This design was run with a modified .lib file in place of the original IHP SG13G2 PDK's. Gate delays, capacitances and power were changed (see the excerpt below), so these are not the results of the original IHP SG13G2. The PDK's .lef, .gds and wire RC files are unchanged.

File: src/rtl/seg7_pkg.sv
// Shared seven-segment definitions: segment bit positions, the dark pattern,
// the active-low hex glyph table and a decode helper used by the digit decoder.
package seg7_pkg;

  typedef logic [7:0] seg_t;

  localparam int SEG_A  = 0;
  localparam int SEG_B  = 1;
  localparam int SEG_C  = 2;
  localparam int SEG_D  = 3;
  localparam int SEG_E  = 4;
  localparam int SEG_F  = 5;
  localparam int SEG_G  = 6;
  localparam int SEG_DP = 7;

  localparam seg_t SEG_OFF = 8'hFF;

  localparam seg_t SEG_GLYPH_BITS = 8'((1 << SEG_A) | (1 << SEG_B) | (1 << SEG_C) |
                                       (1 << SEG_D) | (1 << SEG_E) | (1 << SEG_F) |
                                       (1 << SEG_G));

  localparam logic [15:0][7:0] HEX_TABLE = {
    8'h8E, 8'h86, 8'hA1, 8'hC6, 8'h83, 8'h88, 8'h90, 8'h80,
    8'hF8, 8'h82, 8'h92, 8'h99, 8'hB0, 8'hA4, 8'hF9, 8'hC0
  };

  function automatic seg_t hex_decode(input logic [3:0] value, input logic dot);
    seg_t seg;
    seg = HEX_TABLE[value] | ~SEG_GLYPH_BITS;
    seg[SEG_DP] = ~dot;
    return seg;
  endfunction

endpackage

File: src/rtl/seg7_hex_decoder.sv
// Combinational hex-to-seven-segment decoder with decimal point, active-low outputs.
module seg7_hex_decoder
  import seg7_pkg::*;
(
  input  logic [3:0] value,
  input  logic       dot,
  output logic [7:0] seg
);

  // Glyph lookup plus decimal point, both driven low when lit.
  always_comb begin
    seg = hex_decode(value, dot);
  end

endmodule

File: src/rtl/seven_segment_scanner.sv
// Multiplexed N-digit seven-segment scanner: per-frame input snapshot,
// PWM brightness, leading-zero blanking, blinking and a dead cycle per slot.
module seven_segment_scanner
  import seg7_pkg::*;
#(
  parameter int NUM_DIGITS   = 4,
  parameter int CLK_HZ       = 100000000,
  parameter int REFRESH_HZ   = 1000,
  parameter int BRIGHT_BITS  = 4,
  parameter int BLINK_FRAMES = 250
) (
  input  logic                      CLK,
  input  logic                      RESET,
  input  logic [4*NUM_DIGITS-1:0]   DIGITS,
  input  logic [NUM_DIGITS-1:0]     DOTS,
  input  logic [NUM_DIGITS-1:0]     DIGIT_EN,
  input  logic [NUM_DIGITS-1:0]     BLINK_MASK,
  input  logic                      BLANK_LZ,
  input  logic [BRIGHT_BITS-1:0]    BRIGHTNESS,
  output logic [7:0]                SEG7LIGHT,
  output logic [NUM_DIGITS-1:0]     SEG_SELECT,
  output logic                      FRAME_DONE
);

  localparam int SLOT_TICKS = CLK_HZ / REFRESH_HZ;
  localparam int SUB_TICKS  = SLOT_TICKS >> BRIGHT_BITS;
  localparam int PRESC_W    = (SLOT_TICKS > 1) ? $clog2(SLOT_TICKS) : 1;
  localparam int SUB_W      = (SUB_TICKS > 1) ? $clog2(SUB_TICKS) : 1;
  localparam int IDX_W      = (NUM_DIGITS > 1) ? $clog2(NUM_DIGITS) : 1;
  localparam int FRAME_W    = (BLINK_FRAMES > 1) ? $clog2(BLINK_FRAMES) : 1;

  logic [PRESC_W-1:0]      prescaler_q, prescaler_d;
  logic [SUB_W-1:0]        sub_cnt_q, sub_cnt_d;
  logic [BRIGHT_BITS-1:0]  sub_idx_q, sub_idx_d;
  logic [IDX_W-1:0]        index_q, index_d;
  logic [FRAME_W-1:0]      frame_cnt_q, frame_cnt_d;
  logic                    blink_on_q, blink_on_d;

  logic [4*NUM_DIGITS-1:0] snap_digits_q, snap_digits_d;
  logic [NUM_DIGITS-1:0]   snap_dots_q, snap_dots_d;
  logic [NUM_DIGITS-1:0]   snap_en_q, snap_en_d;
  logic [NUM_DIGITS-1:0]   snap_blink_q, snap_blink_d;
  logic                    snap_lz_q, snap_lz_d;
  logic [BRIGHT_BITS-1:0]  snap_bright_q, snap_bright_d;

  logic [7:0]              seg_q, seg_d;
  logic [NUM_DIGITS-1:0]   sel_q, sel_d;
  logic                    frame_done_q, frame_done_d;

  logic                    slot_tick;
  logic                    frame_tick;
  logic                    upper_zero;
  logic [NUM_DIGITS-1:0]   lz_blank;
  logic [NUM_DIGITS-1:0]   visible;
  logic [3:0]              cur_digit;
  logic                    cur_dot;
  logic                    cur_visible;
  logic [7:0]              cur_seg;
  logic                    pwm_on;
  logic                    active;

  // Slot timing, scan index, blink phase and the frame-boundary snapshot.
  always_comb begin
    slot_tick     = (prescaler_q == PRESC_W'(SLOT_TICKS - 1));
    frame_tick    = slot_tick && (index_q == IDX_W'(NUM_DIGITS - 1));
    prescaler_d   = slot_tick ? '0 : prescaler_q + 1'b1;
    sub_cnt_d     = sub_cnt_q;
    sub_idx_d     = sub_idx_q;
    index_d       = index_q;
    frame_cnt_d   = frame_cnt_q;
    blink_on_d    = blink_on_q;
    snap_digits_d = snap_digits_q;
    snap_dots_d   = snap_dots_q;
    snap_en_d     = snap_en_q;
    snap_blink_d  = snap_blink_q;
    snap_lz_d     = snap_lz_q;
    snap_bright_d = snap_bright_q;
    if (slot_tick) begin
      sub_cnt_d = '0;
      sub_idx_d = '0;
      index_d   = frame_tick ? '0 : index_q + 1'b1;
    end else if (sub_cnt_q == SUB_W'(SUB_TICKS - 1)) begin
      sub_cnt_d = '0;
      sub_idx_d = sub_idx_q + 1'b1;
    end else begin
      sub_cnt_d = sub_cnt_q + 1'b1;
    end
    if (frame_tick) begin
      if (frame_cnt_q == FRAME_W'(BLINK_FRAMES - 1)) begin
        frame_cnt_d = '0;
        blink_on_d  = ~blink_on_q;
      end else begin
        frame_cnt_d = frame_cnt_q + 1'b1;
      end
      snap_digits_d = DIGITS;
      snap_dots_d   = DOTS;
      snap_en_d     = DIGIT_EN;
      snap_blink_d  = BLINK_MASK;
      snap_lz_d     = BLANK_LZ;
      snap_bright_d = BRIGHTNESS;
    end
  end

  // Per-digit visibility: enable, leading-zero run from the top digit down, blink phase.
  always_comb begin
    upper_zero = 1'b1;
    lz_blank   = '0;
    for (int i = NUM_DIGITS - 1; i >= 0; i--) begin
      upper_zero = upper_zero && (snap_digits_q[4*i +: 4] == 4'h0);
      if (i > 0) begin
        lz_blank[i] = snap_lz_q && upper_zero;
      end
    end
    visible = snap_en_q & ~lz_blank & ~(snap_blink_q & {NUM_DIGITS{~blink_on_q}});
  end

  // Pick the snapshot value, dot and visibility of the digit being scanned.
  always_comb begin
    cur_digit   = 4'h0;
    cur_dot     = 1'b0;
    cur_visible = 1'b0;
    for (int i = 0; i < NUM_DIGITS; i++) begin
      if (index_q == IDX_W'(i)) begin
        cur_digit   = snap_digits_q[4*i +: 4];
        cur_dot     = snap_dots_q[i];
        cur_visible = visible[i];
      end
    end
  end

  seg7_hex_decoder u_decoder (
    .value (cur_digit),
    .dot   (cur_dot),
    .seg   (cur_seg)
  );

  // Next pin values: lit only when visible, past the dead cycle and inside the PWM window.
  always_comb begin
    pwm_on       = (prescaler_q != '0) && (sub_idx_q <= snap_bright_q);
    active       = cur_visible && pwm_on;
    seg_d        = active ? cur_seg : SEG_OFF;
    sel_d        = '1;
    for (int i = 0; i < NUM_DIGITS; i++) begin
      sel_d[i] = !(active && (index_q == IDX_W'(i)));
    end
    frame_done_d = frame_tick;
  end

  // State and output registers; reset forces a dark display with an empty snapshot.
  always_ff @(posedge CLK or negedge RESET) begin
    if (!RESET) begin
      prescaler_q   <= '0;
      sub_cnt_q     <= '0;
      sub_idx_q     <= '0;
      index_q       <= '0;
      frame_cnt_q   <= '0;
      blink_on_q    <= 1'b1;
      snap_digits_q <= '0;
      snap_dots_q   <= '0;
      snap_en_q     <= '0;
      snap_blink_q  <= '0;
      snap_lz_q     <= 1'b0;
      snap_bright_q <= '0;
      seg_q         <= SEG_OFF;
      sel_q         <= '1;
      frame_done_q  <= 1'b0;
    end else begin
      prescaler_q   <= prescaler_d;
      sub_cnt_q     <= sub_cnt_d;
      sub_idx_q     <= sub_idx_d;
      index_q       <= index_d;
      frame_cnt_q   <= frame_cnt_d;
      blink_on_q    <= blink_on_d;
      snap_digits_q <= snap_digits_d;
      snap_dots_q   <= snap_dots_d;
      snap_en_q     <= snap_en_d;
      snap_blink_q  <= snap_blink_d;
      snap_lz_q     <= snap_lz_d;
      snap_bright_q <= snap_bright_d;
      seg_q         <= seg_d;
      sel_q         <= sel_d;
      frame_done_q  <= frame_done_d;
    end
  end

  assign SEG7LIGHT  = seg_q;
  assign SEG_SELECT = sel_q;
  assign FRAME_DONE = frame_done_q;

endmodule

File: config.mk
export PLATFORM = ihp-sg13g2
export DESIGN_NAME = seven_segment_scanner
export DESIGN_NICKNAME = d
export VERILOG_FILES = /design/src/rtl/seg7_pkg.sv /design/src/rtl/seg7_hex_decoder.sv /design/src/rtl/seven_segment_scanner.sv
export SDC_FILE = /design/constraint.sdc
export NUM_CORES = 1
export LEC_CHECK = 0
export BUFFER_PORTS_ARGS = -buffer_cell sg13g2_buf_4
export CAP_MARGIN = 10
export CORE_ASPECT_RATIO = 0.9
export CORE_MARGIN = 22
export CORE_UTILIZATION = 60
export CTS_CLUSTER_SIZE = 5
export DETAILED_ROUTE_END_ITERATION = 12
export HOLD_SLACK_MARGIN = 0.1
export LIB_FILES = /design/modified/sg13g2_stdcell_typ_1p20V_25C.lib
export PLACE_DENSITY = 0.9
export SLEW_MARGIN = 20
export SYNTH_ARGS = -nofsm -noshare
export SYNTH_HDL_FRONTEND = slang
export SYNTH_SLANG_ARGS = --single-unit
File: constraint.sdc
create_clock -name CLK -period 2.63 [get_ports CLK]
set_input_delay 0.263 -clock CLK [delete_from_list [all_inputs] [get_ports CLK]]
set_output_delay 0.263 -clock CLK [all_outputs]
set_load 0.01 [all_outputs]
File: ihp-sg13g2_excerpts/config.mk
# Excerpt of ihp-sg13g2/config.mk
# A value set with ?= is a default, which the design's own settings replace.
export DONT_USE_CELLS += \
sg13g2_lgcp_1 \
sg13g2_sighold \
sg13g2_slgcp_1 \
sg13g2_dfrbp_2
export IO_PLACER_V ?= Metal2
export IO_PLACER_H ?= Metal3
export MIN_ROUTING_LAYER    ?= Metal2
export MAX_ROUTING_LAYER    ?= Metal5
File: ihp-sg13g2_excerpts/tech.lef
# Excerpt of ihp-sg13g2/lef/sg13g2_tech.lef
LAYER Metal1
  TYPE ROUTING ;
  DIRECTION HORIZONTAL ;
  PITCH 0.42 ;
  WIDTH 0.16 ;
END Metal1
LAYER Metal2
  TYPE ROUTING ;
  DIRECTION VERTICAL ;
  PITCH 0.48 ;
  WIDTH 0.20 ;
END Metal2
LAYER Metal3
  TYPE ROUTING ;
  DIRECTION HORIZONTAL ;
  PITCH 0.42 ;
  WIDTH 0.20 ;
END Metal3
LAYER Metal4
  TYPE ROUTING ;
  DIRECTION VERTICAL ;
  PITCH 0.48 ;
  WIDTH 0.20 ;
END Metal4
LAYER Metal5
  TYPE ROUTING ;
  DIRECTION HORIZONTAL ;
  PITCH 0.42 ;
  WIDTH 0.20 ;
END Metal5
# Excerpt of ihp-sg13g2/lef/sg13g2_stdcell.lef
SITE CoreSite
  CLASS CORE ;
  SIZE 0.48 BY 3.78 ;
END CoreSite
File: ihp-sg13g2_excerpts/setRC.tcl
# Excerpt of ihp-sg13g2/setRC.tcl
# kohm/um and pF/um, for estimates until the routed wires are extracted.
set_layer_rc -layer Metal2 -resistance 2.53519E-03 -capacitance 1.69121E-04
set_layer_rc -layer Metal3 -resistance 1.54329E-03 -capacitance 1.82832E-04
set_layer_rc -layer Metal4 -resistance 6.31424E-04 -capacitance 1.66454E-04
set_layer_rc -layer Metal5 -resistance 6.84051E-04 -capacitance 8.57431E-05
set_wire_rc -signal -resistance 2.07259E-03 -capacitance 1.73072E-04
set_wire_rc -clock -resistance 2.48603E-03 -capacitance 1.44812E-04
File: ihp-sg13g2_excerpts/modified/cells.lib
/* modified .lib: these are not the original PDK's values */
/* Excerpt of the modified library that the flow read. Cells: for some kinds of gate, the type with
   the most total area after synthesis of run 1. It also covers part of the worst setup path after
   layout of run 1. Delay tables are given for some arcs of that path, cut to the rows and columns
   near its slews and loads. Of an arc's conditions, only those that set its delay on the path are
   kept. Further tables are examples, with their first few index points only. Other cells,
   attributes and tables are omitted. */
/* /design/modified/sg13g2_stdcell_typ_1p20V_25C.lib (modified) */
library (sg13g2_stdcell_typ_1p20V_25C) {
  delay_model : table_lookup;
  capacitive_load_unit (1,pf);
  leakage_power_unit : "1pW";
  time_unit : "1ns";
  voltage_unit : "1V";
  nom_voltage : 1.2;
  power_lut_template (POWER_7x7ds1) {
    variable_1 : input_transition_time;
    variable_2 : total_output_net_capacitance;
  }
  lu_table_template (TIMING_DELAY_7x7ds1) {
    variable_1 : input_net_transition;
    variable_2 : total_output_net_capacitance;
  }
  power_lut_template (passive_POWER_7x1ds1) {
    variable_1 : input_transition_time;
  }
  cell (sg13g2_a21oi_1) {
    area : 9.072;
    cell_leakage_power : 122.49;
    pin (Y) {
      direction : "output";
      function : "!((A1*A2)+B1)";
      timing () {
        related_pin : "A1";
        timing_sense : negative_unate;
        timing_type : combinational;
        cell_rise (TIMING_DELAY_7x7ds1) {
          index_1 ("0.0186, 0.0966, 0.174");
          index_2 ("0.001, 0.0234");
          values ( \
            "0.0384664, 0.146536", \
            "0.0595712, 0.173153", \
            "0.071124, 0.195531" \
          );
        }
      }
    }
    pin (A1) {
      direction : "input";
      capacitance : 0.00277281;
    }
    pin (A2) {
      direction : "input";
      capacitance : 0.00280553;
    }
    pin (B1) {
      direction : "input";
      capacitance : 0.00264803;
    }
  }
  cell (sg13g2_and4_1) {
    area : 14.5152;
    cell_leakage_power : 199.001;
    pin (X) {
      direction : "output";
      function : "(A*B*C*D)";
      timing () {
        related_pin : "A";
        timing_sense : positive_unate;
        timing_type : combinational;
        cell_rise (TIMING_DELAY_7x7ds1) {
          index_1 ("0.0186, 0.0966");
          index_2 ("0.001, 0.0234, 0.039");
          values ( \
            "0.0785103, 0.135688, 0.16713", \
            "0.0992634, 0.156915, 0.188301" \
          );
        }
      }
    }
    pin (A) {
      direction : "input";
      capacitance : 0.00282003;
    }
    pin (B) {
      direction : "input";
      capacitance : 0.00296999;
    }
    pin (C) {
      direction : "input";
      capacitance : 0.00296452;
    }
    pin (D) {
      direction : "input";
      capacitance : 0.00297399;
    }
  }
  cell (sg13g2_buf_1) {
    area : 7.2576;
    pin (X) {
      direction : "output";
      function : "A";
      timing () {
        related_pin : "A";
        timing_sense : positive_unate;
        timing_type : combinational;
        cell_rise (TIMING_DELAY_7x7ds1) {
          index_1 ("0.174, 0.3294");
          index_2 ("0.039, 0.0648");
          values ( \
            "0.180048, 0.240474", \
            "0.206796, 0.266949" \
          );
        }
      }
    }
    pin (A) {
      direction : "input";
      capacitance : 0.0024671;
    }
  }
  cell (sg13g2_buf_16) {
    area : 45.36;
    cell_leakage_power : 1981.11;
    pin (X) {
      direction : "output";
      function : "A";
    }
    pin (A) {
      direction : "input";
      capacitance : 0.0185844;
    }
  }
  cell (sg13g2_dfrbpq_1) {
    area : 48.9888;
    cell_leakage_power : 745.353;
    pin (Q) {
      direction : "output";
      function : "IQ";
      timing () {
        related_pin : "CLK";
        timing_sense : non_unate;
        timing_type : rising_edge;
        cell_fall (TIMING_DELAY_7x7ds1) {
          index_1 ("0.0186, 0.0966");
          index_2 ("0.001, 0.0234, 0.039");
          values ( \
            "0.103371, 0.140109, 0.1633", \
            "0.128569, 0.165392, 0.188674" \
          );
        }
      }
    }
    pin (CLK) {
      direction : "input";
      capacitance : 0.00351749;
      internal_power () {
        rise_power (passive_POWER_7x1ds1) {
          index_1 ("0.0186, 0.0966, 0.174");
          values ( \
            "0.0119305, 0.0115133, 0.0115419" \
          );
        }
      }
    }
    pin (D) {
      direction : "input";
      capacitance : 0.00180292;
    }
    pin (RESET_B) {
      direction : "input";
      capacitance : 0.00646006;
    }
    ff (IQ,IQN) {
      clear : "RESET_B'";
      clocked_on : "CLK";
      next_state : "D";
    }
  }
  cell (sg13g2_inv_1) {
    area : 5.4432;
    cell_leakage_power : 92.6147;
    pin (Y) {
      direction : "output";
      function : "!(A)";
      timing () {
        related_pin : "A";
        timing_sense : negative_unate;
        timing_type : combinational;
        cell_rise (TIMING_DELAY_7x7ds1) {
          index_1 ("0.0186, 0.0966, 0.174");
          index_2 ("0.001, 0.0234, 0.039");
          values ( \
            "0.0133671, 0.055183, 0.0832891", \
            "0.0258917, 0.0827964, 0.112022", \
            "0.0321485, 0.10467, 0.137304" \
          );
        }
      }
    }
    pin (A) {
      direction : "input";
      capacitance : 0.00324022;
    }
  }
  cell (sg13g2_mux2_1) {
    area : 18.144;
    cell_leakage_power : 275.9;
    pin (X) {
      direction : "output";
      function : "(!S*A0)+(S*A1)";
      timing () {
        related_pin : "S";
        timing_sense : negative_unate;
        timing_type : combinational;
        when : "(A0 * !A1)";
        cell_fall (TIMING_DELAY_7x7ds1) {
          index_1 ("0.174, 0.3294, 0.6408");
          index_2 ("0.001, 0.0234");
          values ( \
            "0.133354, 0.178816", \
            "0.15441, 0.199936", \
            "0.185208, 0.230751" \
          );
        }
      }
      internal_power () {
        related_pin : "S";
        rise_power (POWER_7x7ds1) {
          index_1 ("0.0186, 0.0966, 0.174");
          index_2 ("0.001, 0.0234");
          values ( \
            "0.010166, 0.0105923", \
            "0.0100637, 0.0104683", \
            "0.0100287, 0.0103541" \
          );
        }
      }
    }
    pin (A0) {
      direction : "input";
      capacitance : 0.00311422;
    }
    pin (A1) {
      direction : "input";
      capacitance : 0.00323076;
    }
    pin (S) {
      direction : "input";
      capacitance : 0.00565635;
    }
  }
  cell (sg13g2_nand3_1) {
    area : 9.072;
    cell_leakage_power : 143.855;
    pin (Y) {
      direction : "output";
      function : "!(A*B*C)";
      timing () {
        related_pin : "A";
        timing_sense : negative_unate;
        timing_type : combinational;
        cell_fall (TIMING_DELAY_7x7ds1) {
          index_1 ("0.174, 0.3294");
          index_2 ("0.001, 0.0234");
          values ( \
            "0.0616559, 0.181677", \
            "0.0778651, 0.224069" \
          );
        }
      }
    }
    pin (A) {
      direction : "input";
      capacitance : 0.00267819;
    }
    pin (B) {
      direction : "input";
      capacitance : 0.00279883;
    }
    pin (C) {
      direction : "input";
      capacitance : 0.00277063;
    }
  }
  cell (sg13g2_nor2_1) {
    area : 7.2576;
    cell_leakage_power : 141.799;
    pin (Y) {
      direction : "output";
      function : "!(A+B)";
    }
    pin (A) {
      direction : "input";
      capacitance : 0.00349678;
    }
    pin (B) {
      direction : "input";
      capacitance : 0.00335692;
    }
  }
  cell (sg13g2_nor2_2) {
    area : 10.8864;
    pin (Y) {
      direction : "output";
      function : "!(A+B)";
      timing () {
        related_pin : "B";
        timing_sense : negative_unate;
        timing_type : combinational;
        cell_rise (TIMING_DELAY_7x7ds1) {
          index_1 ("0.0186, 0.0966, 0.174, 0.3294");
          index_2 ("0.0234, 0.039, 0.0648");
          values ( \
            "0.0804469, 0.11743, 0.178006", \
            "0.107926, 0.145739, 0.20674", \
            "0.130907, 0.172064, 0.234745", \
            "0.166048, 0.216016, 0.28696" \
          );
        }
      }
    }
    pin (A) {
      direction : "input";
      capacitance : 0.00667382;
    }
    pin (B) {
      direction : "input";
      capacitance : 0.00644497;
    }
  }
  cell (sg13g2_nor4_2) {
    area : 21.7728;
    pin (Y) {
      direction : "output";
      function : "!(A+B+C+D)";
      timing () {
        related_pin : "D";
        timing_sense : negative_unate;
        timing_type : combinational;
        cell_rise (TIMING_DELAY_7x7ds1) {
          index_1 ("0.0186, 0.0966");
          index_2 ("0.001, 0.0468");
          values ( \
            "0.0504354, 0.27533", \
            "0.0700951, 0.29608" \
          );
        }
      }
    }
    pin (A) {
      direction : "input";
      capacitance : 0.00662271;
    }
    pin (B) {
      direction : "input";
      capacitance : 0.00657473;
    }
    pin (C) {
      direction : "input";
      capacitance : 0.00652287;
    }
    pin (D) {
      direction : "input";
      capacitance : 0.00636407;
    }
  }
  cell (sg13g2_o21ai_1) {
    area : 9.072;
    cell_leakage_power : 139.304;
    pin (Y) {
      direction : "output";
      function : "!((A1+A2)*B1)";
      timing () {
        related_pin : "A1";
        timing_sense : negative_unate;
        timing_type : combinational;
        cell_rise (TIMING_DELAY_7x7ds1) {
          index_1 ("0.0186, 0.0966");
          index_2 ("0.001, 0.0234");
          values ( \
            "0.0581521, 0.194555", \
            "0.082953, 0.222748" \
          );
        }
      }
    }
    pin (A1) {
      direction : "input";
      capacitance : 0.00404586;
    }
    pin (A2) {
      direction : "input";
      capacitance : 0.00400872;
    }
    pin (B1) {
      direction : "input";
      capacitance : 0.00385156;
    }
  }
  cell (sg13g2_or4_1) {
    area : 14.5152;
    cell_leakage_power : 206.021;
    pin (X) {
      direction : "output";
      function : "(A+B+C+D)";
      timing () {
        related_pin : "A";
        timing_sense : positive_unate;
        timing_type : combinational;
        cell_fall (TIMING_DELAY_7x7ds1) {
          index_1 ("0.0186, 0.0966, 0.174");
          index_2 ("0.001, 0.0234");
          values ( \
            "0.102479, 0.150311", \
            "0.116881, 0.164701", \
            "0.127269, 0.175434" \
          );
        }
      }
    }
    pin (A) {
      direction : "input";
      capacitance : 0.00263961;
    }
    pin (B) {
      direction : "input";
      capacitance : 0.00254709;
    }
    pin (C) {
      direction : "input";
      capacitance : 0.00251368;
    }
    pin (D) {
      direction : "input";
      capacitance : 0.00242994;
    }
  }
  cell (sg13g2_xnor2_1) {
    area : 14.5152;
    cell_leakage_power : 171.395;
    pin (Y) {
      direction : "output";
      function : "!(A^B)";
      timing () {
        related_pin : "A";
        timing_sense : non_unate;
        timing_type : combinational;
        cell_rise (TIMING_DELAY_7x7ds1) {
          index_1 ("0.0186, 0.0966, 0.174");
          index_2 ("0.001, 0.0234");
          values ( \
            "0.0320937, 0.109985", \
            "0.0483433, 0.128964", \
            "0.0584378, 0.145357" \
          );
        }
      }
      internal_power () {
        related_pin : "B";
        rise_power (POWER_7x7ds1) {
          index_1 ("0.0186, 0.0966");
          index_2 ("0.001, 0.0234");
          values ( \
            "0.00596599, 0.0059412", \
            "0.0057131, 0.00583134" \
          );
        }
      }
    }
    pin (A) {
      direction : "input";
      capacitance : 0.00725211;
    }
    pin (B) {
      direction : "input";
      capacitance : 0.00656392;
    }
  }
}
# results with the modified .lib
# --- After elaboration in Yosys (flattened, before gate mapping) ---
# Memories as Yosys holds them, arrays and structs flattened.
# Index checks and enable logic that the tools add are counted.
# Widths: inputs -> output; s select.
totals:
  output_inout_bits: 13
  romBits: 128
  ff_bits: 91
  n_memories: 1
  in_bits: 35
  word_cells: 80
mem_list:
  columns: ["name", "words", "width", "read_ports", "rd_ports_with_merged_regs", "write_ports", "line_no", "source"]
  rows:
  - ["(name not given)", 16, 8, 1, 0, 0, "seg7_pkg.sv:29", "seg = HEX_TABLE[value] | ~SEG_GLYPH_BITS;"]
classes:
  eq_ne: 6
  addsub: 5
  n_reduce_logical: 23
  n_lt_le_gt_ge: 2
  n_mux: 21
  bitwise_logic: 7
op_table:
  columns: ["operator", "n"]
  rows:
  - ["$mux 13", 2]
  - ["$mux 4", 6]
  - ["$add 17x1->17 const B", 1]
  - ["$eq 17x17->1 const B", 1]
  - ["$mux 17", 1]
  - ["$reduce_bool 17->1", 1]
  - ["$mux 8", 2]
  - ["$add 13x1->13 const B", 1]
  - ["$eq 13x13->1 const B", 1]
  - ["$and 4x4->4", 3]
  - ["$logic_and 1x1->1", 12]
  - ["$logic_not 4->1", 3]
  - ["$add 8x1->8 const B", 1]
  - ["$eq 8x8->1 const B", 1]
  - ["$mux 1", 8]
  - ["$not 4->4", 2]
  - ["$mux 7", 1]
  - ["$lt 4x5->1 const B", 1]
  - ["$add 4x1->4 const B", 1]
  - ["$eq 2x2->1 const B", 2]
  - ["$le 4x4->1", 1]
  - ["$logic_not 1->1", 4]
  - ["$add 2x1->2 const B", 1]
  - ["$eq 2x1->1 const B", 1]
  - ["5 further kinds", 6]

# --- Depth between registers and ports, before layout ---
# Gate-level depths: netlist of run 1.
logic_depth:
  ltp_word: 14
  depth_mapped: 8

# --- Modules after synthesis ---
# From an unflattened synthesis of run 1, not the netlist that was laid out.
unflattened:
  cells_unflattened: 395
  hier_area_um2: 7957.8
modules_own_cells:
  columns: ["module", "area_per_inst_um2", "cells_each", "instances"]
  rows:
  - ["seven_segment_scanner", 7662.2, 361, 1]
  - ["seg7_hex_decoder", 295.6, 34, 1]

# --- Worst setup path after synthesis of run 1 ---
# Ideal clock, no wire load.
synth_path:
  path_type: "reg2reg"
  from: "register prescaler_q[1]"
  to: "register snap_digits_q[10]"
  path_buffers: 3
  required_ps: 2551
  path_stages_with_launch: 9
  slack_ps: 1720
  t_arrival_ps: 831
  path_cell_list: "dfrbpq_1 -> nand4_1 -> buf_2 -> nor2_2 -> nand3_1 -> nor2_2 -> buf_8 -> buf_16 -> mux2_1"
synth_between:
  elab_chain_cells: 2
synth_lines:
  columns: ["element", "line_no", "source"]
  rows:
  - ["from (decl)", "seven_segment_scanner.sv:32", "logic [PRESC_W-1:0] prescaler_q, prescaler_d;"]
  - ["from (signal assigned)", "seven_segment_scanner.sv:168", "prescaler_q <= prescaler_d;"]
  - ["$eq 17x17->1", "seven_segment_scanner.sv:64", "slot_tick = (prescaler_q == PRESC_W'(SLOT_TICKS - 1));"]
  - ["$logic_and 1x1->1", "seven_segment_scanner.sv:65", "frame_tick = slot_tick && (index_q == IDX_W'(NUM_DIGITS - 1));"]
  - ["to (signal assigned)", "seven_segment_scanner.sv:174", "snap_digits_q <= snap_digits_d;"]
  - ["to (decl)", "seven_segment_scanner.sv:39", "logic [4*NUM_DIGITS-1:0] snap_digits_q, snap_digits_d;"]
# No other way between the ends.
# A chain may end at the register's enable or synchronous reset.

# --- Worst setup path after layout of run 1 ---
layout_path:
  from: "register prescaler_q[11]"
  to: "register snap_en_q[0]"
layout_between:
  elab_chain_cells: 2
layout_lines:
  columns: ["element", "line_no", "source"]
  rows:
  - ["$eq 17x17->1", "seven_segment_scanner.sv:64", null]
  - ["$logic_and 1x1->1", "seven_segment_scanner.sv:65", null]
  - ["to (signal assigned)", "seven_segment_scanner.sv:176", "snap_en_q <= snap_en_d;"]
  - ["to (decl)", "seven_segment_scanner.sv:41", "logic [NUM_DIGITS-1:0] snap_en_q, snap_en_d;"]
# No other way between the ends.

# --- Cells and area after synthesis of run 1, for the excerpt's cell types ---
synth_cells_by_type:
  columns: ["cell_type", "n", "total_area_um2"]
  rows:
  - ["dfrbpq_1", 91, 4458.0]
  - ["mux2_1", 33, 598.8]
  - ["xnor2_1", 22, 319.3]
  - ["nor2_1", 32, 232.2]
  - ["nand3_1", 18, 163.3]
  - ["buf_16", 3, 136.1]
  - ["and4_1", 9, 130.6]
  - ["o21ai_1", 14, 127.0]
  - ["inv_1", 22, 119.8]
  - ["a21oi_1", 11, 99.8]
  - ["buf_1", 8, 58.1]
  - ["or4_1", 4, 58.1]
  - ["nor4_2", 2, 43.5]
  - ["nor2_2", 2, 21.8]
  - ["types not in the excerpt (20)", 126, 1493.2]
  - ["total", 397, 8059.5]

# --- Cell delays on the worst setup path of the routed design of run 1 ---
# With extracted wires. A load is pins plus wire; the timer also models wire resistance, so a delay can differ from the table's value at that load.
layout_launch:
  path_type: "reg2reg"
  launch_clk_at_ns: 0.2867
layout_path_arcs:
  columns: ["cell_type", "pins", "edges", "input_wire_delay_ns", "input_slew_ns", "fanout", "load_cap_pF", "cell_delay_ns", "t_out_ns"]
  rows:
  - ["dfrbpq_1", "CLK to Q", "rise to fall", 0.0000, 0.0284, 4, 0.0216, 0.1401, 0.4268]
  - ["or4_1", "A to X", "fall to fall", 0.0003, 0.0495, 1, 0.0073, 0.1215, 0.5486]
  - ["nor4_2", "D to Y", "fall to rise", 0.0000, 0.0296, 6, 0.0247, 0.1696, 0.7182]
  - ["nand3_1", "A to Y", "rise to fall", 0.0002, 0.2085, 3, 0.0233, 0.1903, 0.9087]
  - ["nor2_2", "B to Y", "fall to rise", 0.0004, 0.1642, 7, 0.0488, 0.1917, 1.1008]
  - ["buf_1", "A to X", "rise to rise", 0.0012, 0.1810, 8, 0.0582, 0.2254, 1.3274]
  - ["buf_1", "A to X", "rise to rise", 0.0015, 0.2028, 8, 0.0561, 0.2243, 1.5532]
  - ["mux2_1", "S to X", "rise to fall", 0.0011, 0.1957, 1, 0.0087, 0.1519, 1.7062]
layout_path_end:
  t_arrival_ns: 1.7063
  required_ns: 2.8374
  slack_ns: 1.1311

# results with the modified .lib
==> metrics, run 1 <==
PwrDens around 310 nW/um^2; final design utilization a little over 70%; status finished with violations; Post-Syn Nets roughly 430; Crit path top cell by count buf_1; final WL 14.84 mm; violated checks fanout limit; hold buffers post-CTS 0; mux contribution to synthesized area 9.793%; crit share post-route 56.99%; fraction of synthesized cell area in xor and xnor cells roughly 6.5%; RSZ-0062 raised after global routing false; Sink Count between 90 and 100; Cell Area, Synth slightly above 8000 sq um; post-synthesis compound-gate area fraction roughly 4%; layout cell share with drive strength beyond 1 15.27%; Metal3 Routed Length 5.510 mm; simple-gate share of the synthesized area between 10% and 20%; max cap viols 0; Crit path required time ~2.8 ns; largest family of logic cells by synthesized area simple AND/OR/NAND/NOR gates; ant diodes 0; clock slew at reported path FFs roughly 0.030 ns; root buf cell buf_4; pins over their fanout limit 1; Area Growth Syn to Fin 16.43%; die area between 20,000 and 30,000 sq um; hold path start BLANK_LZ; Yosys warnings 1; Synth Instances 397; commonest non-fill, non-tap cell in the layout dfrbpq_1; dpl hpwl between 10 and 15 mm; WHS 0.1131 ns; post-cts sizing count 0; WL Metal4 just over 800 um; GRT Util Overall under 10%; CP Capture Type register; Crit path largest cell delay 0.23 ns; antenna-violating nets left 0; Least-Margin Pin Slew approximately 0.34 ns; Starting Density between 60% and 70%; worst r2r src prescaler_q[11]$_DFF_PN0_; Slew HR between 80% and 90%; critical path cell sequence or4_1 > nor4_2 > nand3_1 > nor2_2 > buf_1 > buf_1 > mux2_1; Data arrival, critical path between 1.5 and 2 ns; Hold Crit Class input pin to register; placed cell area around 8600 sq um; worst vdd ir approximately 4 mV; final setup vio count 0; Worst path slowest cell buf_1; Rows 28; largest net degree at the start of global routing 17; WL/cell a little over 30 um; crit path kind register to register; CP Launch Type register; Period minus WS final roughly 1.5 ns; post-synth cell types 34; IO buf count 47; Achievable Freq 0.6672 GHz; Design Area, Final ~9400 sq um; postcts setup bufs 0; Worst Hold End snap_lz_q$_DFFE_PN0P_; Synth Flop Type dfrbpq_1; CTS Buf Count 17; Leak Pwr 372.8 nW; vias in the first global route 3,177; reg2reg path depth 7; H-tree levels 4; routed vias ~3,300; Core ar. about 13,000 sq um; FF-to-FF End snap_en_q[0]$_DFFE_PN0P_; Iteration-0 DRC Markers between 200 and 300; Avg Synthesized Cell Area approximately 20 sq um; most frequent cells in the layout dfrbpq_1, buf_4, mux2_1; flop2flop setup slack around 1.1 ns; Metal2 WL around 8.5 mm; GPL Wtd Cong approximately 0.53; Slew Limit Fails 0; I/O pins between 40 and 50; post-synthesis sequential area ratio ~55%; Hold Path Depth 2; first-pass GRT wire length between 20 and 25 mm; FF+latch count, synth slightly above 90; Via density roughly 6.7; Fin. Hold Viols 0; total negative slack 0 ns; TAP cells 0; Longest Clk Path Bufs 2; CTS tree built; Clock Skew approximately 0.0056 ns; Die H between 150 and 200 um; worst skew pair latency slightly below 0.3 ns; initial antenna violation count 0; die width between 150 and 200 um; first drt pass iteration count 4; total global routing overflow 0; DRC Markers 0; final net count 523; CP max FO 8
[cells by family after synthesis]
| kind of cell | Yosys count |
|---|---|
| XOR/XNOR | 36 |
| AND/OR/NAND/NOR | 154 |
| multiplexers | 38 |
| buffers and inverters | 45 |
| AO/OA/AOI/OAI | 33 |
| flip-flops | 91 |
[synth_stat cells, types with 11 or more instances]
cell type   n  area (sq um)
nand2b_1   14         127.0
inv_1      22         119.8
nand3_1    18         163.3
nor2_1     32         232.2
xnor2_1    22         319.3
nand4_1    12         130.6
o21ai_1    14         127.0
dfrbpq_1   91          4458
nand2_1    20         145.2
mux2_1     33         598.8
a21oi_1    11         99.79
xor2_1     14         203.2
[per-layer routing]
metal	part of all wire [%]	GRT usage (%)	vias up
Metal1	-	-	1632
Metal2	57	18.66	1508
Metal3	37	10.23	130
Metal4	5.5	0.1069	0
Metal5	0	0	-
[worst max-delay path by stage]
stage	slack [ns]	to	start
global placement	1.25	snap_bright_q[1]$_DFFE_PN0P_	prescaler_q[11]$_DFF_PN0_
floorplan	1.72	snap_digits_q[10]$_DFFE_PN0P_	prescaler_q[1]$_DFF_PN0_
CTS	1.17	snap_blink_q[0]$_DFFE_PN0P_	prescaler_q[11]$_DFF_PN0_
finish	1.13	snap_en_q[0]$_DFFE_PN0P_	prescaler_q[11]$_DFF_PN0_
detailed placement	1.18	snap_blink_q[0]$_DFFE_PN0P_	prescaler_q[11]$_DFF_PN0_
global route	1.02	snap_en_q[0]$_DFFE_PN0P_	prescaler_q[11]$_DFF_PN0_
[worst max-delay path, delay by kind of cell, from the launching register on]
| kind | cells | cell delay (ns) |
|---|---|---|
| buffers and inverters | 2 | 0.45 |
| flip-flops | 1 | 0.14 |
| AND/OR/NAND/NOR | 4 | 0.67 |
| multiplexers | 1 | 0.15 |
[registers in the layout, summed over array words and instances (netlist names)]
register,cells
sub_cnt_q,13
snap_dots_q,4
FRAME_DONE,1
snap_lz_q,1
SEG_SELECT,4
snap_en_q,4
blink_on_q,1
index_q,2
prescaler_q,17
snap_bright_q,4
frame_cnt_q,8
sub_idx_q,4
SEG7LIGHT,8
snap_digits_q,16
snap_blink_q,4
[power breakdown]
group | internal, W | switching (W)
Sequential | 0.00201 | 0
Clock | 0.000478 | 0.000385
Combinational | 0.0000370 | 0.0000314
Total | 0.00252 | 0.000416
[final cells by class]
class,count,area [sq um]
clock buffer,22,464.5
fill,502,3520
timing repair buffer,95,1194
inverter,22,119.8
sequential,91,4458
multi-input combinational,261,3148
[stage by stage]
step           setup slack, ns  cells  total power (W)
6_report                 1.131    491         0.002941
3_5_place_dp             1.180    451         0.002078
4_1_cts                  1.165    473         0.002924
5_1_grt                  1.021    491         0.002996
3_3_place_gp             1.245    451         0.002076
2_1_floorplan            1.720    397         0.002029
Power figures use the tool's default switching activity.
==> run 2, diff against run 1 <==
- CORE_UTILIZATION: 60 -> 58
- PLACE_DENSITY: 0.9 -> 0.87
- clock period: 2.63 -> 1.5 ns (I/O delays scaled with it)
# results with the modified .lib
==> metrics, run 2 (synthesis results as in run 1) <==
status finished with violations; violated checks fanout limit; final setup vio count 0; Least-Margin Pin Slew between 0.3 and 0.4 ns; Via density about 6.7; ant diodes 0; max FFs per register 17; vias in the first global route between 3,000 and 4,000; Core ar. around 14,000 sq um; die width ~170 um; reg2reg path depth 6; WL Metal4 approximately 1.2 mm; max cap viols 0; Crit path largest cell delay about 0.22 ns; H-tree levels 4; largest net degree at the start of global routing 17; Worst path depth 6; most frequent cells in the layout dfrbpq_1, buf_4, dlygate4sd3_1; Area Growth Syn to Fin 19.92%; RSZ-0062 raised after global routing false; worst skew pair latency between 0.2 and 0.3 ns; Die H about 160 um; CP Launch Type register; DRC Markers 0; Sink Count 91; largest registers prescaler_q x17, snap_digits_q x16, sub_cnt_q x13; die area between 20,000 and 30,000 sq um; total global routing overflow 0; CP top delay family simple AND/OR/NAND/NOR gates; FF-to-FF End snap_digits_q[9]$_DFFE_PN0P_; Iteration-0 DRC Markers 304; first-pass GRT wire length approximately 24 mm; post-cts sizing count 0; Leak Pwr ~410 nW; final net count ~540; clock slew at reported path FFs ~0.03 ns; Period minus WS final between 1 and 1.5 ns; layout cell share with drive strength beyond 1 ~15%; total negative slack 0 ns; Worst path slowest cell nor2_2; CP max FO 8; CP Capture Type register; CP startpoint prescaler_q[8]$_DFF_PN0_; Slew Limit Fails 0; worst vdd ir around 8.5 mV; GRT Util Overall approximately 8.3%; first drt pass iteration count 4; IO buf count 47; crit path kind register to register; flop2flop setup slack between 0.2 and 0.25 ns; I/O pins 48; worst r2r src prescaler_q[8]$_DFF_PN0_; GPL Wtd Cong about 0.50; CTS tree built; dpl hpwl 9.838 mm; Data arrival, critical path roughly 1.5 ns; Longest Clk Path Bufs 2; antenna-violating nets left 0; largest register by flop count prescaler_q; commonest non-fill, non-tap cell in the layout dfrbpq_1; Clock Skew about 0.0065 ns; WHS slightly below 0.2 ns; TAP cells 0; Hold Crit Class register to register; CTS Buf Count 17; Layout Cells excl Fill 509; placed cell area a little under 9000 sq um; PwrDens between 500 and 600 nW/um^2; Design Area, Final between 9000 and 10,000 sq um; Worst Setup EP snap_digits_q[9]$_DFFE_PN0P_; final WL between 15 and 20 mm; crit share post-route a little over four fifths; Starting Density 59.37%; root buf cell buf_4; uppermost layer routed Metal5; WL/cell around 31 um; routed vias 3,431; Crit path required time ~1.7 ns; critical path cell sequence or4_1 > nor4_2 > nand3_1 > nor2_2 > buf_2 > mux2_1; Slew HR about 87%; Rows 29; dpl cells 453; Achievable Freq 0.7863 GHz; Metal2 WL around 8.6 mm; pins over their fanout limit 1; initial antenna violation count 0; Metal3 Routed Length ~5.8 mm; sum of buffers and inverters on the critical path 1; Power Total about 0.0052 W; Fin. Hold Viols 0
run 2: cell types whose count changed in the layout (fill, tap and decap cells not counted):
cell,change
buf_2,+3
buf_1,-1
dlygate4sd3_1,+16
run 2: through the flow:
stage	utilization, %	worst slack [ns]
after global routing	71.20	0.1785
after detailed placement	63.69	0.3256
final	71.20	0.2282
after CTS	71.20	0.3167
after floorplan	-	0.5895
after global placement	63.69	0.4021
run 2: where the power goes:
group / switching [W] / internal [W] / total, W
Sequential: 0 / 0.00352 / 0.00352
Combinational: 0.0000638 / 0.0000855 / 0.000149
Clock: 0.000686 / 0.000839 / 0.00153
Total: 0.000750 / 0.00445 / 0.00520
run 2: final cells by class:
class / count / area [sq um]
clock buffer: 22 / 464.5
fill: 541 / 3910
inverter: 22 / 119.8
multi-input combinational: 261 / 3148
sequential: 91 / 4458
timing repair buffer: 113 / 1475
run 2: worst min-delay path by stage:
stage                                          start                         end  slack (ns)  cells after the start
after CTS                 frame_cnt_q[0]$_DFFE_PN0P_  frame_cnt_q[0]$_DFFE_PN0P_        0.20                      1
after global routing        prescaler_q[4]$_DFF_PN0_    prescaler_q[4]$_DFF_PN0_        0.20                      1
after global placement      prescaler_q[3]$_DFF_PN0_    prescaler_q[3]$_DFF_PN0_        0.18                      1
final                       prescaler_q[4]$_DFF_PN0_    prescaler_q[4]$_DFF_PN0_        0.19                      1
after floorplan           frame_cnt_q[0]$_DFFE_PN0P_  frame_cnt_q[0]$_DFFE_PN0P_        0.17                      1
after detailed placement    prescaler_q[3]$_DFF_PN0_    prescaler_q[3]$_DFF_PN0_        0.19                      1
run 2: what timing repair did:
| item | in CTS | in global routing |
|---|---|---|
| setup endpoints to repair | 0 | 0 |
| hold buffers | 34 | 0 |
| endpoints found under the hold margin | 34 | 0 |
| setup buffers | 0 | 0 |
run 2: metal layers:
| metal | vias up | global-route usage (%) |
|---|---|---|
| Metal5 | - | 0 |
| Metal2 | 1598 | 22.94 |
| Metal3 | 164 | 11.18 |
| Metal1 | 1667 | - |
| Metal4 | 2 | 0.6690 |
==> run 3, diff against run 2 <==
- clock period: 1.5 -> 1.2 ns (I/O delays scaled with it)
# results with the modified .lib
==> metrics, run 3 (synthesis results as in run 1) <==
commonest non-fill, non-tap cell in the layout dfrbpq_1; Starting Density approximately three fifths; routed vias between 3,000 and 4,000; worst skew pair latency ~0.29 ns; first-pass GRT wire length roughly 24 mm; Clock Skew 0.006354 ns; max cap viols 0; first drt pass iteration count 4; Slew HR between 80% and 90%; crit path kind register to register; Power Total ~0.0065 W; FILL cells around 520; RSZ-0062 raised after global routing false; Hold Path Depth 1; Leak Pwr approximately 400 nW; dpl hpwl between 10 and 15 mm; max FFs per register 17; CP Capture Type register; Area Growth Syn to Fin 21.50%; IO buf count between 40 and 50; Metal3 Routed Length ~5.7 mm; final net count between 500 and 600; status finished with violations; Core ar. between 10,000 and 15,000 sq um; Data arrival, critical path 1.30 ns; Rows 29; Die H between 150 and 200 um; Longest Clk Path Bufs 2; pins over their fanout limit 1; Hold Crit Class register to register; Least-Margin Pin Slew between 0.3 and 0.4 ns; most frequent cells in the layout dfrbpq_1, buf_4, dlygate4sd3_1; die area between 20,000 and 30,000 sq um; largest registers prescaler_q x17, snap_digits_q x16, sub_cnt_q x13; CP max FO 8; GPL Wtd Cong roughly 0.50; CP Launch Type register; largest net degree at the start of global routing 17; Iteration-0 DRC Markers roughly 220; flop2flop setup slack around 0.11 ns; post-cts sizing count 0; largest register by flop count prescaler_q; antenna-violating nets left 0; crit share post-route about nine tenths; CTS Buf Count 17; clock slew at reported path FFs approximately 0.03 ns; hold path start prescaler_q[14]$_DFF_PN0_; ant diodes 0; root buf cell buf_4; Crit path required time 1.41 ns; worst r2r src prescaler_q[9]$_DFF_PN0_; Via density 6.576; WHS 0.1914 ns; FF-to-FF End snap_digits_q[0]$_DFFE_PN0P_; CTS tree built; final WL roughly 15 mm; H-tree levels 4; worst vdd ir roughly 11 mV; Period minus WS final 1.093 ns; TAP cells 0; GRT Util Overall 8.177%; WL Metal4 699 um; initial antenna violation count 0; Metal2 WL between 8 and 9 mm; die width approximately 170 um; violated checks fanout limit; reg2reg path depth 7; setup ws final 0.1068 ns; DRC Markers 0; Fin. Hold Viols 0; layout cell share with drive strength beyond 1 between 15 and 20%; Achievable Freq about 0.9 GHz; Slew Limit Fails 0; total negative slack 0 ns; WL/cell 29.08 um; Sink Count a little over 90; Post-Place Setup Slack approximately 0.097 ns; final setup vio count 0; Worst Hold End prescaler_q[14]$_DFF_PN0_; vias in the first global route about 3,300; total global routing overflow 0; PwrDens approximately 670 nW/um^2; I/O pins between 40 and 50
==> run 3: changes by cell type in the layout (fill, tap and decap cells not counted) <==
| cell | before | now |
|---|---|---|
| buf_8 | 16 | 18 |
| buf_1 | 29 | 31 |
| buf_4 | 53 | 55 |
| buf_2 | 3 | 7 |
==> run 3: worst max path at each step <==
stage | cells after the start | endpoint | from | slack, ns
floorplan | 8 | snap_digits_q[13]$_DFFE_PN0P_ | prescaler_q[1]$_DFF_PN0_ | 0.29
global placement | 6 | frame_cnt_q[1]$_DFFE_PN0P_ | prescaler_q[0]$_DFF_PN0_ | 0.16
detailed placement | 6 | frame_cnt_q[1]$_DFFE_PN0P_ | prescaler_q[0]$_DFF_PN0_ | 0.1
CTS | 6 | frame_cnt_q[1]$_DFFE_PN0P_ | prescaler_q[0]$_DFF_PN0_ | 0.08
global route | 7 | snap_digits_q[0]$_DFFE_PN0P_ | prescaler_q[0]$_DFF_PN0_ | 0.01
finish | 7 | snap_digits_q[0]$_DFFE_PN0P_ | prescaler_q[9]$_DFF_PN0_ | 0.11
==> run 3: area by class of cell <==
type | instances | area, sq um | area share (%)
repair buffers | 123 | 1602 | 16.36
multi-input cells | 261 | 3148 | 32.15
inverters | 22 | 119.8 | 1.223
clock buffers | 22 | 464.5 | 4.743
flip-flops and latches | 91 | 4458 | 45.53
==> run 3: per-layer routing <==
layer   up-vias  part of all wire, %  GRT usage (%)
Metal1     1686                    -              -
Metal2     1596                   57          23.52
Metal3      131                   38          10.58
Metal4        0                  4.6         0.3521
Metal5        -                    0              0
==> run 3: worst max-delay path, stage by stage, from the launching register on <==
cell and delay [ns]:
dfrbpq_1 0.15, and2_1 0.11, and4_1 0.16, nand3_1 0.12
nor2_2 0.11, buf_8 0.10, buf_2 0.13, mux2_1 0.14
==> run 3: repair_timing <==
| action | CTS | global route |
|---|---|---|
| endpoints found under the setup margin | 0 | 1 |
| hold buffers | 34 | 0 |
| setup buffers | 0 | 2 |
| hold endpoints to repair | 35 | 0 |
==> run 3: through the flow <==
step	cell area [sq um]	utilization [%]	std cells
after detailed placement	8751	64.46	461
after global routing	9792	72.13	519
after floorplan	8060	-	397
final	9792	72.13	519
after CTS	9771	71.97	517
after global placement	8744	64.41	460
==> run 3: power by group <==
group	total (W)	switching, W	internal, W
logic	0.000189	0.0000790	0.000110
clock network	0.00195	0.000898	0.00105
registers	0.00440	0	0.00440
